--- config.mk ---
export PLATFORM = ihp-sg13g2
export DESIGN_NAME = multi_delay
export DESIGN_NICKNAME = d
export VERILOG_FILES = /design/src/rtl/multi_delay_pkg.sv /design/src/rtl/multi_delay_chan.sv /design/src/rtl/multi_delay.sv
export SDC_FILE = /design/constraint.sdc
export NUM_CORES = 1
export LEC_CHECK = 0
export ABC_AREA = 1
export BUFFER_PORTS_ARGS = -buffer_cell sg13g2_buf_2
export CAP_MARGIN = 20
export CORE_MARGIN = 18
export CORE_UTILIZATION = 45
export DETAILED_ROUTE_END_ITERATION = 16
export HOLD_SLACK_MARGIN = 0.08
export PLACE_DENSITY = 0.69
export SETUP_SLACK_MARGIN = 0.4
export SLEW_MARGIN = 10
export SYNTH_ARGS = -nofsm -noshare
export SYNTH_HDL_FRONTEND = slang
export SYNTH_HIERARCHICAL = 1
export SYNTH_SLANG_ARGS = --single-unit
export TNS_END_PERCENT = 5
--- constraint.sdc ---
create_clock -name clk -period 1.3 [get_ports clk]
set_input_delay 0.065 -clock clk [delete_from_list [all_inputs] [get_ports clk]]
set_output_delay 0.065 -clock clk [all_outputs]
set_load 0.01 [all_outputs]
--- src/rtl/multi_delay_pkg.sv ---
// Shared constants, channel-index width helper and per-channel state record for multi_delay.
// Optional feature macro: MULTI_DELAY_ONESHOT_EN adds the mode and done fields to the state record.
// cnt/period are held at CBITS_MAX width; channels only ever load zero-extended CBITS values.
package multi_delay_pkg;

    localparam int N_DEF_DEFAULT = 10000;
    localparam int CBITS_MAX     = 32;

    // Width of a channel index; a single channel still gets a 1-bit select.
    function automatic int chw(input int n);
        return (n <= 2) ? 1 : $clog2(n);
    endfunction

    typedef struct packed {
        logic [CBITS_MAX-1:0] cnt;
        logic [CBITS_MAX-1:0] period;
`ifdef MULTI_DELAY_ONESHOT_EN
        logic                 mode;   // 1 = one-shot
        logic                 done;   // one-shot has fired, hold until en drops
`endif
    } chan_state_t;

endpackage

--- src/rtl/multi_delay_chan.sv ---
// One delay channel: counts enabled cycles up to its period and flags expiry.
// Latency: sig/err/flg are zero-latency compares of cnt against period; state updates on posedge clk.
// No backpressure: en gates counting, a config write restarts the channel immediately.
// Ports: clk, rst (sync active-low), en, we (decoded write), wr_period, wr_oneshot -> sig, err, flg, busy.
// Macro MULTI_DELAY_ONESHOT_EN enables the one-shot mode/done storage.
module multi_delay_chan
    import multi_delay_pkg::*;
#(
    parameter int CBITS = 14,
    parameter int N_DEF = N_DEF_DEFAULT
) (
    input  logic             clk,
    input  logic             rst,
    input  logic             en,
    input  logic             we,
    input  logic [CBITS-1:0] wr_period,
    input  logic             wr_oneshot,
    output logic             sig,
    output logic             err,
    output logic             flg,
    output logic             busy
);

    localparam logic [CBITS_MAX-1:0] PER_RST = CBITS_MAX'(N_DEF);

    chan_state_t st;

    // Bits above CBITS are only ever loaded with zero, so these full-width
    // compares reduce to CBITS-wide compares after constant propagation.
    assign sig = (st.cnt >= st.period);
    assign err = (st.cnt >  st.period);
    assign flg = (st.cnt <  st.period);

`ifdef MULTI_DELAY_ONESHOT_EN
    assign busy = en & ~st.done;
`else
    assign busy = en;
    logic unused_oneshot;
    assign unused_oneshot = wr_oneshot;
`endif

    always_ff @(posedge clk) begin
        if (!rst) begin
            st.cnt    <= '0;
            st.period <= PER_RST;
`ifdef MULTI_DELAY_ONESHOT_EN
            st.mode   <= 1'b0;
            st.done   <= 1'b0;
`endif
        end else if (we) begin
            st.cnt    <= '0;
            // A zero period would leave sig stuck high; clamp to 1.
            st.period <= (wr_period == '0) ? CBITS_MAX'(1) : CBITS_MAX'(wr_period);
`ifdef MULTI_DELAY_ONESHOT_EN
            st.mode   <= wr_oneshot;
            st.done   <= 1'b0;
`endif
        end else if (!en) begin
            st.cnt    <= '0;
`ifdef MULTI_DELAY_ONESHOT_EN
            st.done   <= 1'b0;
`endif
`ifdef MULTI_DELAY_ONESHOT_EN
        end else if (st.done) begin
            st.cnt    <= '0;
`endif
        end else if (flg) begin
            // cnt < period <= 2^CBITS-1, so the CBITS-wide increment cannot wrap.
            st.cnt    <= CBITS_MAX'(st.cnt[CBITS-1:0] + CBITS'(1));
        end else begin
            st.cnt    <= '0;
`ifdef MULTI_DELAY_ONESHOT_EN
            st.done   <= st.mode;
`endif
        end
    end

    a_sig_pulse: assert property (@(posedge clk) disable iff (!rst) sig |=> !sig);
    a_no_err:    assert property (@(posedge clk) disable iff (!rst) !err);

endmodule

--- src/rtl/multi_delay.sv ---
// Bank of NCH independent delay channels with a shared single-cycle period/mode write port.
// Latency: outputs are combinational from channel state; a write takes effect on the next posedge.
// No backpressure: writes addressed to cfg_ch >= NCH are dropped without any state change.
// Ports: clk, rst (sync active-low), en[NCH], cfg_we/cfg_ch/cfg_period/cfg_oneshot -> sig, err, flg, busy [NCH].
// Macro MULTI_DELAY_ONESHOT_EN enables one-shot mode; otherwise all channels are periodic.
module multi_delay
    import multi_delay_pkg::*;
#(
    parameter int NCH   = 4,
    parameter int CBITS = 14,
    parameter int N_DEF = N_DEF_DEFAULT
) (
    input  logic                 clk,
    input  logic                 rst,
    input  logic [NCH-1:0]       en,
    input  logic                 cfg_we,
    input  logic [chw(NCH)-1:0]  cfg_ch,
    input  logic [CBITS-1:0]     cfg_period,
    input  logic                 cfg_oneshot,
    output logic [NCH-1:0]       sig,
    output logic [NCH-1:0]       err,
    output logic [NCH-1:0]       flg,
    output logic [NCH-1:0]       busy
);

    localparam int CHW = chw(NCH);

    logic [NCH-1:0] ch_we;

    for (genvar i = 0; i < NCH; i++) begin : g_ch
        // Out-of-range channel numbers match no index and so write nothing.
        assign ch_we[i] = cfg_we && (cfg_ch == CHW'(i));

        multi_delay_chan #(
            .CBITS (CBITS),
            .N_DEF (N_DEF)
        ) u_chan (
            .clk        (clk),
            .rst        (rst),
            .en         (en[i]),
            .we         (ch_we[i]),
            .wr_period  (cfg_period),
            .wr_oneshot (cfg_oneshot),
            .sig        (sig[i]),
            .err        (err[i]),
            .flg        (flg[i]),
            .busy       (busy[i])
        );
    end

endmodule

--- ihp-sg13g2_excerpts/config.mk ---
# Some lines of ihp-sg13g2/config.mk
# The design's config.mk overrides what is set with ?=.
export DONT_USE_CELLS += \
sg13g2_lgcp_1 \
sg13g2_sighold \
sg13g2_slgcp_1 \
sg13g2_dfrbp_2
export CORE_MARGIN ?= 17.5
export PLACE_DENSITY ?= 0.65
export MIN_ROUTING_LAYER    ?= Metal2
export MAX_ROUTING_LAYER    ?= Metal5
--- ihp-sg13g2_excerpts/tech.lef ---
# Some lines of ihp-sg13g2/lef/sg13g2_tech.lef
LAYER Metal1
  TYPE ROUTING ;
  DIRECTION HORIZONTAL ;
  PITCH 0.42 ;
  WIDTH 0.16 ;
END Metal1
LAYER Metal2
  TYPE ROUTING ;
  DIRECTION VERTICAL ;
  PITCH 0.48 ;
  WIDTH 0.20 ;
END Metal2
LAYER Metal3
  TYPE ROUTING ;
  DIRECTION HORIZONTAL ;
  PITCH 0.42 ;
  WIDTH 0.20 ;
END Metal3
LAYER Metal4
  TYPE ROUTING ;
  DIRECTION VERTICAL ;
  PITCH 0.48 ;
  WIDTH 0.20 ;
END Metal4
LAYER Metal5
  TYPE ROUTING ;
  DIRECTION HORIZONTAL ;
  PITCH 0.42 ;
  WIDTH 0.20 ;
END Metal5
# Some lines of ihp-sg13g2/lef/sg13g2_stdcell.lef
SITE CoreSite
  CLASS CORE ;
  SIZE 0.48 BY 3.78 ;
END CoreSite
--- ihp-sg13g2_excerpts/setRC.tcl ---
# Some lines of ihp-sg13g2/setRC.tcl
# kohm/um and pF/um, for estimates until the routed wires are extracted.
set_layer_rc -layer Metal2 -resistance 2.53519E-03 -capacitance 1.69121E-04
set_layer_rc -layer Metal3 -resistance 1.54329E-03 -capacitance 1.82832E-04
set_layer_rc -layer Metal4 -resistance 6.31424E-04 -capacitance 1.66454E-04
set_layer_rc -layer Metal5 -resistance 6.84051E-04 -capacitance 8.57431E-05
set_wire_rc -signal -resistance 2.07259E-03 -capacitance 1.73072E-04
set_wire_rc -clock -resistance 2.48603E-03 -capacitance 1.44812E-04
--- ihp-sg13g2_excerpts/cells.lib ---
/* Excerpt of the cell library that the flow read, with its values unchanged. It holds, for a
   selection of cell families, the type with the most total area after synthesis (run 1). It also
   covers part of the worst setup path after layout (run 1). Delay tables are given for some arcs of
   that path, cut to the rows and columns near its slews and loads. Of an arc's conditions, only
   those that set its delay on the path are kept. Other cells, attributes and tables are omitted. */
/* ihp-sg13g2/lib/sg13g2_stdcell_typ_1p20V_25C.lib */
library (sg13g2_stdcell_typ_1p20V_25C) {
  delay_model : table_lookup;
  capacitive_load_unit (1,pf);
  leakage_power_unit : "1pW";
  time_unit : "1ns";
  voltage_unit : "1V";
  nom_temperature : 25;
  nom_voltage : 1.2;
  operating_conditions (sg13g2_stdcell_typ_1p20V_25C) {
    process : 1;
    temperature : 25;
    voltage : 1.2;
  }
  lu_table_template (TIMING_DELAY_7x7ds1) {
    variable_1 : input_net_transition;
    variable_2 : total_output_net_capacitance;
  }
  cell (sg13g2_a22oi_1) {
    area : 10.8486;
    pin (Y) {
      direction : "output";
      function : "!((A1*A2)+(B1*B2))";
      timing () {
        related_pin : "A1";
        timing_sense : negative_unate;
        timing_type : combinational;
        when : "(A2 * B1)";
        cell_rise (TIMING_DELAY_7x7ds1) {
          index_1 ("0.0186, 0.0966, 0.174");
          index_2 ("0.001, 0.0234");
          values ( \
            "0.0540753, 0.18555", \
            "0.082028, 0.218856", \
            "0.0986505, 0.246579" \
          );
        }
      }
    }
    pin (A1) {
      direction : "input";
      capacitance : 0.00310361;
    }
    pin (A2) {
      direction : "input";
      capacitance : 0.00309569;
    }
    pin (B1) {
      direction : "input";
      capacitance : 0.00303787;
    }
    pin (B2) {
      direction : "input";
      capacitance : 0.00301539;
    }
  }
  cell (sg13g2_buf_2) {
    area : 9.072;
    pin (X) {
      direction : "output";
      function : "A";
      timing () {
        related_pin : "A";
        timing_sense : positive_unate;
        timing_type : combinational;
        cell_rise (TIMING_DELAY_7x7ds1) {
          index_1 ("0.0186, 0.0966, 0.174");
          index_2 ("0.001, 0.0468");
          values ( \
            "0.0560683, 0.126202", \
            "0.0935084, 0.164723", \
            "0.117733, 0.190429" \
          );
        }
      }
    }
    pin (A) {
      direction : "input";
      capacitance : 0.00261926;
    }
  }
  cell (sg13g2_dfrbpq_1) {
    area : 48.9888;
    cell_leakage_power : 510.516;
    pin (Q) {
      direction : "output";
      function : "IQ";
      timing () {
        related_pin : "CLK";
        timing_sense : non_unate;
        timing_type : rising_edge;
        cell_rise (TIMING_DELAY_7x7ds1) {
          index_1 ("0.0186, 0.0966");
          index_2 ("0.001, 0.0234");
          values ( \
            "0.156312, 0.221556", \
            "0.193883, 0.259702" \
          );
        }
      }
    }
    pin (CLK) {
      direction : "input";
      capacitance : 0.00276968;
    }
    pin (D) {
      direction : "input";
      capacitance : 0.00141962;
    }
    pin (RESET_B) {
      direction : "input";
      capacitance : 0.00508666;
    }
    ff (IQ,IQN) {
      clear : "RESET_B'";
      clocked_on : "CLK";
      next_state : "D";
    }
  }
  cell (sg13g2_inv_1) {
    area : 5.4432;
    cell_leakage_power : 63.0032;
    pin (Y) {
      direction : "output";
      function : "!(A)";
    }
    pin (A) {
      direction : "input";
      capacitance : 0.00286745;
    }
  }
  cell (sg13g2_nand2_1) {
    area : 7.2576;
    cell_leakage_power : 81.2456;
    pin (Y) {
      direction : "output";
      function : "!(A*B)";
    }
    pin (A) {
      direction : "input";
      capacitance : 0.00288593;
    }
    pin (B) {
      direction : "input";
      capacitance : 0.00297812;
    }
  }
  cell (sg13g2_nor2_1) {
    area : 7.2576;
    cell_leakage_power : 82.9235;
    pin (Y) {
      direction : "output";
      function : "!(A+B)";
    }
    pin (A) {
      direction : "input";
      capacitance : 0.00304068;
    }
    pin (B) {
      direction : "input";
      capacitance : 0.00291906;
    }
  }
  cell (sg13g2_nor2_2) {
    area : 10.8864;
    pin (Y) {
      direction : "output";
      function : "!(A+B)";
      timing () {
        related_pin : "B";
        timing_sense : negative_unate;
        timing_type : combinational;
        cell_rise (TIMING_DELAY_7x7ds1) {
          index_1 ("0.0186, 0.0966, 0.174");
          index_2 ("0.001, 0.0234");
          values ( \
            "0.0310609, 0.0993172", \
            "0.0515849, 0.133242", \
            "0.062146, 0.161613" \
          );
        }
      }
    }
    pin (A) {
      direction : "input";
      capacitance : 0.00580332;
    }
    pin (B) {
      direction : "input";
      capacitance : 0.00560432;
    }
  }
}
Use of the excerpt's cells after synthesis (run 1)
Instances and area
  dfrbpq_1: number 116, area of all instances 5682.7 um^2
  nor2_1: number 133, area of all instances 965.3 um^2
  nand2_1: number 128, area of all instances 929.0 um^2
  inv_1: number 125, area of all instances 680.4 um^2
  nor2_2: number 12, area of all instances 130.6 um^2
  a22oi_1: number 8, area of all instances 86.8 um^2
  types not in the excerpt (19): number 314, area of all instances 3028.2 um^2
  all cells: number 836, area of all instances 11503.0 um^2

Worst setup path after layout (run 1), arc by arc
With extracted wires. A load is pins plus wire; the timer also models wire resistance, so a delay can differ from the table's value at that load.
Launch
  path kind: register to output
  clock arrival at the launching flip-flop: 0.3593 ns
Arcs
  dfrbpq_1: timing arc CLK -> Q, transitions rise -> rise, wire delay to the input 0.0000 ns, input slew 0.0225 ns, fanout 2, load 0.0182 pF, cell delay 0.2079 ns
  inv_1: timing arc A -> Y, transitions rise -> fall, wire delay to the input 0.0004 ns, input slew 0.0815 ns, fanout 2, load 0.0084 pF, cell delay 0.0599 ns
  a22oi_1: timing arc A1 -> Y, transitions fall -> rise, wire delay to the input 0.0001 ns, input slew 0.0425 ns, fanout 2, load 0.0080 pF, cell delay 0.1043 ns
  nand3b_1: timing arc C -> Y, transitions rise -> fall, wire delay to the input 0.0001 ns, input slew 0.1058 ns, fanout 1, load 0.0081 pF, cell delay 0.1324 ns
  nor2_2: timing arc B -> Y, transitions fall -> rise, wire delay to the input 0.0001 ns, input slew 0.0942 ns, fanout 1, load 0.0080 pF, cell delay 0.0763 ns
  nand2_2: timing arc A -> Y, transitions rise -> fall, wire delay to the input 0.0001 ns, input slew 0.0614 ns, fanout 2, load 0.0129 pF, cell delay 0.0682 ns
  nor2b_2: timing arc A -> Y, transitions fall -> rise, wire delay to the input 0.0002 ns, input slew 0.0550 ns, fanout 2, load 0.0112 pF, cell delay 0.0722 ns
  nor2_2: timing arc A -> Y, transitions rise -> fall, wire delay to the input 0.0001 ns, input slew 0.0672 ns, fanout 2, load 0.0131 pF, cell delay 0.0594 ns
  buf_8: timing arc A -> X, transitions fall -> fall, wire delay to the input 0.0002 ns, input slew 0.0392 ns, fanout 3, load 0.0235 pF, cell delay 0.0807 ns
  a21oi_2: timing arc B1 -> Y, transitions fall -> rise, wire delay to the input 0.0004 ns, input slew 0.0246 ns, fanout 1, load 0.0038 pF, cell delay 0.0506 ns
  buf_2: timing arc A -> X, transitions rise -> rise, wire delay to the input 0.0000 ns, input slew 0.0434 ns, fanout 1, load 0.0139 pF, cell delay 0.0877 ns
End of the path
  arrival time: 1.3608 ns
  data required time: 1.2350 ns
  slack: -0.1258 ns

==> results of run 1 <==
==> cell usage in the layout (no fill, tap or decap), types with 37 or more instances in the layout <==
cell type        count
sg13g2_nor3_2       58
sg13g2_inv_1       110
sg13g2_buf_2        44
sg13g2_o21ai_1      52
sg13g2_a21oi_1      51
sg13g2_dfrbpq_2     37
sg13g2_nand2_1     112
sg13g2_nor2_1      118
sg13g2_dfrbpq_1     79
sg13g2_tiehi       116
sg13g2_buf_8        41
sg13g2_buf_1        70
==> final cells by class <==
cell class,instances,share of cell area
multi-input combinational,566,0.340
tie,120,0.0549
clock buffer,49,0.0948
clock inverter,12,0.00412
sequential,116,0.362
inverter,126,0.0469
timing repair buffer,149,0.0966
==> report_power, final <==
group	switching [mW]	internal (mW)
clock	1.40	3.66
combinational	0.302	0.221
sequential	0.0433	4.89
total	1.75	8.78
==> repair_timing <==
| action | 4_1_cts | 5_1_grt |
|---|---|---|
| hold endpoints to repair | 77 | 0 |
| setup buffers | 23 | 11 |
| gates cloned | 0 | 0 |
| hold buffers | 27 | 0 |
| endpoints found under the setup margin | 68 | 82 |
| pin swaps | 76 | 45 |
| gates resized for setup | 121 | 56 |
==> critical path, cell delays in order, from the launching register on <==
cell	delay (ps)
sg13g2_dfrbpq_1	210
sg13g2_inv_1	60
sg13g2_a22oi_1	100
sg13g2_nand3b_1	130
sg13g2_nor2_2	80
sg13g2_nand2_2	70
sg13g2_nor2b_2	70
sg13g2_nor2_2	60
sg13g2_buf_8	80
sg13g2_a21oi_2	50
sg13g2_buf_2	90
==> cell families after synthesis <==
family / after synthesis / synth area share
other: 8 / 0.00505
and+or+nand+nor: 442 / 0.325
AOI/OAI and AO/OA: 120 / 0.0959
DFF: 116 / 0.494
xor gates and xnor gates: 4 / 0.00505
buffers and inverters: 146 / 0.0749
==> worst min-delay path by stage <==
| stage | end | slack, ps |
|---|---|---|
| after floorplan | g_ch[0].u_chan/st[0] | 150 |
| after global placement | busy[3] | 270 |
| after detailed placement | busy[0] | 270 |
| after CTS | g_ch[0].u_chan/st[2] | 80 |
| after global routing | g_ch[0].u_chan/st[2] | 100 |
| final | g_ch[0].u_chan/st[2] | 100 |
==> per-layer routing <==
layer | GRT usage | up-vias | share of wire
Metal5 | 0 | - | 0
Metal4 | 0.00277 | 0 | 0.040
Metal3 | 0.110 | 125 | 0.39
Metal2 | 0.201 | 2512 | 0.57
Metal1 | - | 3252 | -
==> results.sh, run 1 <==
export IMPL_outcome="complete, but fails checks"
export IMPL_failing_checks="fanout limit, setup timing"
export IMPL_post_dp_hpwl_um=14300
export IMPL_nFillCells=1329
export IMPL_worst_pin_slew_ps=205
export IMPL_total_metal3_wirelength_after_detailed_routing_um=8390
export IMPL_post_place_cells=1016
export IMPL_number_of_h_tree_branching_levels=5
export IMPL_grt_start_max_net_pins=17
export IMPL_yosys_cell_count_top_type="sg13g2_nor2_1"
export IMPL_min_delay_path_class="primary input to flip-flop"
export IMPL_timing_hold_worst_path_depth=4
export IMPL_drv_max_cap_violation_count=0
export IMPL_detailedRoute_firstIterationViolations=326
export IMPL_synth_ff_latch_count=116
export IMPL_num_nets_final=1152
export IMPL_largest_register_ff_count=116
export IMPL_detail_route_vias_per_cell=5.17
export IMPL_detailed_place_area_um2=12900
export IMPL_critical_path_max_fanout=3
export IMPL_route_antenna_remaining_nets=0
export IMPL_vdd_ir_drop_max_mv=15.7
export IMPL_finalCoreUtilization=0.627
export IMPL_synth_top_cells_by_area="sg13g2_dfrbpq_1 49%, sg13g2_nor2_1 8.4%, sg13g2_nand2_1 8.1%, sg13g2_inv_1 5.9%, sg13g2_a21oi_1 4.7%"
export IMPL_die_span_in_x_um=196
export IMPL_total_metal4_wirelength_after_detailed_routing_um=861
export IMPL_drive_above_1_share=0.256
export IMPL_via_count_of_the_first_global_routing_pass=5820
export IMPL_worst_slew_margin_rel=0.918
export IMPL_post_synth_inst_count=836
export IMPL_clkSinkCount=116
export IMPL_fin_cells=1138
export IMPL_path_class="flip-flop to output port"
export IMPL_cts_tree="built"
export IMPL_grt_overflow_total=0
export IMPL_min_from="cfg_ch[0]"
export IMPL_final_cell_area_um2=15900
export IMPL_drv_fanout=1
export IMPL_postSynth_topFlopCell="sg13g2_dfrbpq_1"
export IMPL_syn_mean_instance_area_um2=13.8
export IMPL_preCtsSetupSlack_ps=21.3
export IMPL_worst_clock_skew_ps=3.18
export IMPL_setup_slack_ps=-126
export IMPL_tritoncts_num_buffers=49
export IMPL_yosys_area_top_type="sg13g2_dfrbpq_1"
export IMPL_worstPathArrival_ps=1360
export IMPL_worstRegToRegCells=16
export IMPL_top_level_ports=40
export IMPL_synth_top_cells_by_count="133 x sg13g2_nor2_1, 128 x sg13g2_nand2_1, 125 x sg13g2_inv_1"
export IMPL_min_period_ps=1430
export IMPL_antenna_found_initial=0
export IMPL_worst_setup_hold_path_clk_slew_ps=20
export IMPL_r2r_start="g_ch[1].u_chan/st[11]"
export IMPL_drt_pass1_iterations=5
export IMPL_worstPathRequired_ps=1240
export IMPL_detailed_route_via_count=5889
export IMPL_critical_path_endpoint_type="output port"
export IMPL_global_route_usage_total=0.0758
export IMPL_post_synth_top_area_fraction=0.494
export IMPL_port_buffers=38
export IMPL_place_congestion=0.473
export IMPL_well_tap_count=0
export IMPL_setup_total_negative_slack_ps=-1670
export IMPL_rows=42
export IMPL_detail_routed_net_length_per_standard_cell_um=18.9
export IMPL_endpoint="err[0]"
export IMPL_largestRegisters="g_ch.u_chan/st: 116 flops"
export IMPL_period_share=1.10
export IMPL_r2r_end="g_ch[1].u_chan/st[44]"
export IMPL_longest_clk_path_bufs=3
export IMPL_seqCellArea_um2=5750
export IMPL_unrepaired_setup_endpoints_after_global_routing="yes"
export IMPL_design_core_area_um2=25300
export IMPL_cp_start_kind="flip-flop"
export IMPL_setup_violations_final=34
export IMPL_grt_first_pass_wirelength_um=34800
export IMPL_clock_root_buffer="sg13g2_buf_8"
export IMPL_synthesis_area_um2=11500
export IMPL_leakage_nw=686
export IMPL_power_density_nw_per_um2=663
export IMPL_yosysUniqueCellTypes=25
export IMPL_reg2reg_slack_ps=-60
export IMPL_synth_seq_area_share=0.494
export IMPL_drc=0
export IMPL_clk_insertion_delay_late_ps=360
export IMPL_multiInputGateArea_um2=5400
export IMPL_fin_total_pwr_mw=10.5
export IMPL_initial_standard_cell_utilization_of_the_core=0.455
export IMPL_wirelength_um=21500
export IMPL_metal2Wirelength_um=12200
export IMPL_registers_top_by_ff_count="g_ch.u_chan/st"
export IMPL_timing_hold_violations_final=0
export IMPL_areaGrowthSynthToFinish_pct=38.0
export IMPL_synth_yosys_warnings=7
export IMPL_fmax_ghz=0.701
export IMPL_number_of_antenna_repair_diodes=0
export IMPL_worst_setup_path_startpoint="g_ch[0].u_chan/st[6]"
export IMPL_die_height_um=196
export IMPL_maxSlewViolCount=0
export IMPL_whs_ps=104
export IMPL_die_area_um2=38400
Note: power is estimated with default switching activity, not from simulation.
==> run 2: changes to the inputs <==
BUFFER_PORTS_ARGS = unset   (was -buffer_cell sg13g2_buf_2)
CORE_UTILIZATION = 63   (was 45)
DONT_BUFFER_PORTS = 1   (was unset)
PLACE_DENSITY = 0.87   (was 0.69)
==> results.sh, run 2 (synthesized netlist as in run 1, its figures left out) <==
export IMPL_detailedRoute_firstIterationViolations=758
export IMPL_fin_total_pwr_mw=8.55
export IMPL_failing_checks="fanout limit, setup timing"
export IMPL_period_share=1.28
export IMPL_setup_slack_ps=-361
export IMPL_seq_power_share=0.576
export IMPL_worst_slew_margin_rel=0.903
export IMPL_top_level_ports=40
export IMPL_rows=35
export IMPL_well_tap_count=0
export IMPL_min_delay_path_class="primary input to flip-flop"
export IMPL_power_net_switching_mw=1.57
export IMPL_grt_start_max_net_pins=41
export IMPL_via_count_of_the_first_global_routing_pass=6125
export IMPL_min_period_ps=1660
export IMPL_tritoncts_num_buffers=49
export IMPL_detail_route_vias_per_cell=6.29
export IMPL_areaGrowthSynthToFinish_pct=34.1
export IMPL_critical_path_endpoint_type="output port"
export IMPL_worst_pin_slew_ps=242
export IMPL_fin_cells=1141
export IMPL_die_span_in_x_um=171
export IMPL_longest_clk_path_bufs=3
export IMPL_netSwitchingFraction=0.184
export IMPL_worst_clock_skew_ps=15.3
export IMPL_worstPathCellList="inv_1, nor2_1, nor3_1, nand2_1, nor2_2, nand2_2, buf_1, buf_1, buf_1, inv_2, a21oi_2"
export IMPL_clock_root_buffer="sg13g2_buf_4"
export IMPL_clkSinkCount=116
export IMPL_cp_start_kind="flip-flop"
export IMPL_cpMaxStageDelayCell="sg13g2_dfrbpq_1"
export IMPL_worst_path_largest_cell_delay_ps=180
export IMPL_seqCellArea_um2=5750
export IMPL_final_common_cell="sg13g2_nor2_1"
export IMPL_power_density_nw_per_um2=554
export IMPL_power_frac_comb=0.069
export IMPL_maxSlewViolCount=0
export IMPL_number_of_h_tree_branching_levels=5
export IMPL_worstPathRequired_ps=1240
export IMPL_metal2Wirelength_um=14700
export IMPL_drc=0
export IMPL_cts_tree="built"
export IMPL_preCtsSetupSlack_ps=9.45
export IMPL_post_dp_hpwl_um=13900
export IMPL_detailed_route_via_count=7180
export IMPL_timing_critical_path_mode_cell="sg13g2_buf_1"
export IMPL_setup_violations_final=60
export IMPL_grt_first_pass_wirelength_um=40700
export IMPL_drt_pass1_iterations=5
export IMPL_multiInputGateArea_um2=5320
export IMPL_worstPathArrival_ps=1600
export IMPL_timing_hold_violations_final=0
export IMPL_reg2reg_slack_ps=-320
export IMPL_antenna_found_initial=0
export IMPL_drv_max_cap_violation_count=0
export IMPL_worst_setup_hold_path_clk_slew_ps=40
export IMPL_outcome="complete, but fails checks"
export IMPL_die_area_um2=29300
export IMPL_clk_insertion_delay_late_ps=440
export IMPL_total_metal4_wirelength_after_detailed_routing_um=5040
export IMPL_setup_total_negative_slack_ps=-9610
export IMPL_most_common_layout_cells="118 x sg13g2_nor2_1, 116 x sg13g2_tiehi, 112 x sg13g2_inv_1"
export IMPL_path_class="flip-flop to output port"
export IMPL_critical_path_max_fanout=2
export IMPL_number_of_antenna_repair_diodes=0
export IMPL_wirelength_um=30700
export IMPL_finalCoreUtilization=0.865
export IMPL_drive_above_1_share=0.222
export IMPL_grt_overflow_total=0
export IMPL_place_congestion=0.509
export IMPL_fmax_ghz=0.602
export IMPL_port_buffers=0
export IMPL_global_route_usage_total=0.121
export IMPL_largestRegisters="g_ch.u_chan/st: 116 flops"
export IMPL_detail_routed_net_length_per_standard_cell_um=26.9
export IMPL_initial_standard_cell_utilization_of_the_core=0.645
export IMPL_num_nets_final=1155
export IMPL_nFillCells=514
export IMPL_intPower_mw=6.97
export IMPL_vdd_ir_drop_max_mv=6.06
export IMPL_drv_fanout=1
export IMPL_share_clk_of_total_power=0.355
export IMPL_largest_register_ff_count=116
export IMPL_route_antenna_remaining_nets=0
export IMPL_post_place_cells=971
export IMPL_total_metal3_wirelength_after_detailed_routing_um=10800
export IMPL_design_core_area_um2=17800
export IMPL_leakage_nw=287
export IMPL_unrepaired_setup_endpoints_after_global_routing="yes"
export IMPL_registers_top_by_ff_count="g_ch.u_chan/st"
export IMPL_die_height_um=171
-- run 2: final cells by class --
class,count,area share
multi-input cells,566,0.345
inverters,126,0.0487
repair buffers,152,0.117
flip-flops and latches,116,0.373
tie cells,120,0.0565
clock buffers,49,0.0555
clock inverters,12,0.00423
-- run 2: power by group through the flow --
stage,logic [mW],clock network (mW),registers [mW]
after floorplan,0.265,0,4.94
after detailed placement,0.309,0,4.95
after global placement,0.299,0,4.95
after global routing,0.631,3.24,4.93
after CTS,0.498,2.98,4.91
final,0.588,3.04,4.93
-- run 2: layer usage --
layer / up-vias / GRT usage / part of all wire
Metal5: - / 0 / 0.0027
Metal2: 3198 / 0.345 / 0.48
Metal3: 707 / 0.158 / 0.35
Metal1: 3254 / - / -
Metal4: 21 / 0.00561 / 0.16
-- run 2: stage by stage --
stage                     hold slack, ps  area (µm²)
final                               84.0       15400
after detailed placement             130       12500
after CTS                           80.6       15000
after global placement               130       12500
after global routing                74.9       15400
after floorplan                      152       12300
-- run 2: worst max-delay path, delay by kind of cell (launching register included) --
family                 cells  cell delay [ps]
buffers and inverters      5              320
AO/OA/AOI/OAI              1               70
AND/OR/NAND/NOR            5              610
flip-flops                 1              180
-- run 2: path summary, 6_finish.rpt --
path	start	end	cells past startpoint
worst max-delay path	g_ch[2].u_chan/st[13]	err[2]	11
worst min-delay path	cfg_ch[0]	g_ch[2].u_chan/st[9]	5
worst max register to register	g_ch[0].u_chan/st[11]	g_ch[0].u_chan/st[33]	12
worst min register to register	g_ch[3].u_chan/st[32]	g_ch[3].u_chan/st[32]	1
-- run 2: what timing repair did --
action / CTS / global route
hold buffers: 55 / 5
gates resized for setup: 111 / 77
endpoints found under the hold margin: 112 / 11
setup endpoints to repair: 68 / 101
setup buffers: 32 / 11
gates cloned: 0 / 0
pin swaps: 56 / 40
==> run 3: changes to the inputs <==
CTS_CLUSTER_DIAMETER = 200   (was unset)
clock period = 1.56 ns   (was 1.3 ns; I/O delays follow)
==> results.sh, run 3 (synthesized netlist as in run 1, its figures left out) <==
export IMPL_worst_path_dominant_cell_family="simple AND/OR/NAND/NOR gates"
export IMPL_drt_pass1_iterations=4
export IMPL_finalCoreUtilization=0.831
export IMPL_setup_violations_final=0
export IMPL_worstPathRequired_ps=1480
export IMPL_unrepaired_setup_endpoints_after_global_routing="yes"
export IMPL_outcome="complete, but fails checks"
export IMPL_fin_cells=1092
export IMPL_worstPathArrival_ps=1440
export IMPL_route_antenna_remaining_nets=0
export IMPL_number_of_buffers_and_inverters_on_the_critical_path=1
export IMPL_r2r_start="g_ch[0].u_chan/st[32]"
export IMPL_port_buffers=0
export IMPL_endpoint="err[2]"
export IMPL_grt_overflow_total=0
export IMPL_cpMaxStageDelayCell="sg13g2_dfrbpq_1"
export IMPL_grt_start_max_net_pins=44
export IMPL_clock_root_buffer="sg13g2_buf_4"
export IMPL_top_level_ports=40
export IMPL_critical_path_endpoint_type="output port"
export IMPL_r2r_end="g_ch[0].u_chan/st[44]"
export IMPL_reg2reg_slack_ps=60
export IMPL_rows=35
export IMPL_fmax_ghz=0.658
export IMPL_drv_fanout=1
export IMPL_well_tap_count=0
export IMPL_worst_clock_skew_ps=8.31
export IMPL_min_period_ps=1520
export IMPL_post_place_cells=947
export IMPL_path_class="flip-flop to output port"
export IMPL_largest_register_ff_count=116
export IMPL_number_of_h_tree_branching_levels=5
export IMPL_critical_path_max_fanout=4
export IMPL_post_dp_hpwl_um=13600
export IMPL_worstPathCellList="inv_1, a21oi_1, nand3b_1, nor2_2, nand2_2, nor2b_2, nor2_2, a21oi_2"
export IMPL_total_metal3_wirelength_after_detailed_routing_um=9080
export IMPL_initial_standard_cell_utilization_of_the_core=0.645
export IMPL_metal2Wirelength_um=12900
export IMPL_most_common_layout_cells="117 x sg13g2_inv_1, 116 x sg13g2_nor2_1, 116 x sg13g2_tiehi"
export IMPL_min_delay_path_class="primary input to flip-flop"
export IMPL_drive_above_1_share=0.200
export IMPL_detailed_route_via_count=6364
export IMPL_detail_route_vias_per_cell=5.83
export IMPL_maxSlewViolCount=0
export IMPL_timing_critical_path_mode_cell="sg13g2_nor2_2"
export IMPL_die_height_um=171
export IMPL_drv_max_cap_violation_count=0
export IMPL_largestRegisters="g_ch.u_chan/st: 116 flops"
export IMPL_via_count_of_the_first_global_routing_pass=5826
export IMPL_whs_ps=80.3
export IMPL_failing_checks="fanout limit"
export IMPL_antenna_found_initial=0
export IMPL_grt_first_pass_wirelength_um=35500
export IMPL_power_density_nw_per_um2=472
export IMPL_longest_clk_path_bufs=3
export IMPL_design_core_area_um2=17800
export IMPL_total_metal4_wirelength_after_detailed_routing_um=2090
export IMPL_worst_setup_hold_path_clk_slew_ps=40
export IMPL_worst_slew_margin_rel=0.894
export IMPL_setup_total_negative_slack_ps=0
export IMPL_num_nets_final=1106
export IMPL_timing_hold_violations_final=0
export IMPL_die_area_um2=29300
export IMPL_die_span_in_x_um=171
export IMPL_worstRegToRegCells=7
export IMPL_drc=0
export IMPL_vdd_ir_drop_max_mv=6.99
export IMPL_detailedRoute_firstIterationViolations=430
export IMPL_worst_setup_path_startpoint="g_ch[2].u_chan/st[38]"
export IMPL_cts_tree="built"
export IMPL_worst_pin_slew_ps=265
export IMPL_leakage_nw=300
export IMPL_cp_start_kind="flip-flop"
export IMPL_place_congestion=0.510
export IMPL_number_of_antenna_repair_diodes=0
export IMPL_clk_insertion_delay_late_ps=430
export IMPL_detail_routed_net_length_per_standard_cell_um=22.1
export IMPL_clkSinkCount=116
export IMPL_wirelength_um=24200
export IMPL_worst_path_largest_cell_delay_ps=210
export IMPL_global_route_usage_total=0.104
export IMPL_tritoncts_num_buffers=49
export IMPL_final_common_cell="sg13g2_inv_1"
export IMPL_registers_top_by_ff_count="g_ch.u_chan/st"
export IMPL_areaGrowthSynthToFinish_pct=29.0
export IMPL_cp_depth=8
export IMPL_period_share=0.974
[run 3: cell count changes in the layout (fill, tap and decap cells not counted), moves of 6 or more]
| cell | delta |
|---|---|
| sg13g2_buf_1 | -30 |
| sg13g2_dfrbpq_1 | +21 |
| sg13g2_dlygate4sd3_1 | -11 |
| sg13g2_dfrbpq_2 | -21 |
| sg13g2_buf_2 | -6 |
[run 3: worst min path at each step]
stage / depth (start not counted) / endpoint / startpoint / slack [ps]
2_1_floorplan: 2 / g_ch[0].u_chan/st[0] / rst / 170
3_3_place_gp: 0 / busy[0] / en[0] / 160
3_5_place_dp: 0 / busy[0] / en[0] / 160
4_1_cts: 3 / g_ch[0].u_chan/st[1] / rst / 100
5_1_grt: 4 / g_ch[1].u_chan/st[2] / cfg_ch[0] / 80
6_report: 4 / g_ch[2].u_chan/st[2] / cfg_ch[0] / 80
[run 3: area by class of cell]
type                    instances  area (µm²)
repair buffers                103        1300
multi-input cells             566        5310
tie cells                     120         871
clock buffers                  49         856
inverters                     126         728
fillers                       610        3010
flip-flops and latches        116        5710
clock inverters                12        65.3
[run 3: worst register-to-register path, stage delays in order, from the launching register on]
cell and delay, ps:
sg13g2_dfrbpq_2 210, sg13g2_nand3_1 170, sg13g2_nor3_2 200, sg13g2_nand4_1 250, sg13g2_nor3_2 250, sg13g2_nand4_1 200
sg13g2_nand2_1 80, sg13g2_nor2_2 40
[run 3: power breakdown]
part | switching [mW] | internal [mW] | total (mW)
Sequential | 0.0369 | 4.06 | 4.10
Clock | 0.935 | 1.54 | 2.48
Combinational | 0.258 | 0.177 | 0.435
Total | 1.23 | 5.78 | 7.01
[run 3: metrics by stage]
stage               power, mW  setup slack [ps]  area (µm²)
CTS                      6.94              69.6       14300
global placement         4.37               206       12300
finish                   7.01              40.8       14800
floorplan                4.34               425       12300
detailed placement       4.38               113       12300
global route             7.23             -82.8       14800
[run 3: metal layers]
metal   GRT usage  part of all wire  vias up
Metal2      0.282              0.53     2853
Metal3      0.145              0.38      337
Metal5   0.000245            0.0028        -
Metal1          -                 -     3164
Metal4    0.00311             0.086       10
[run 3: timing repair]
action,4_1_cts,5_1_grt
setup endpoints to repair,68,92
endpoints found under the hold margin,112,12
setup buffers,20,5
pin swaps,19,66
resized for setup,44,105
hold buffers,46,6
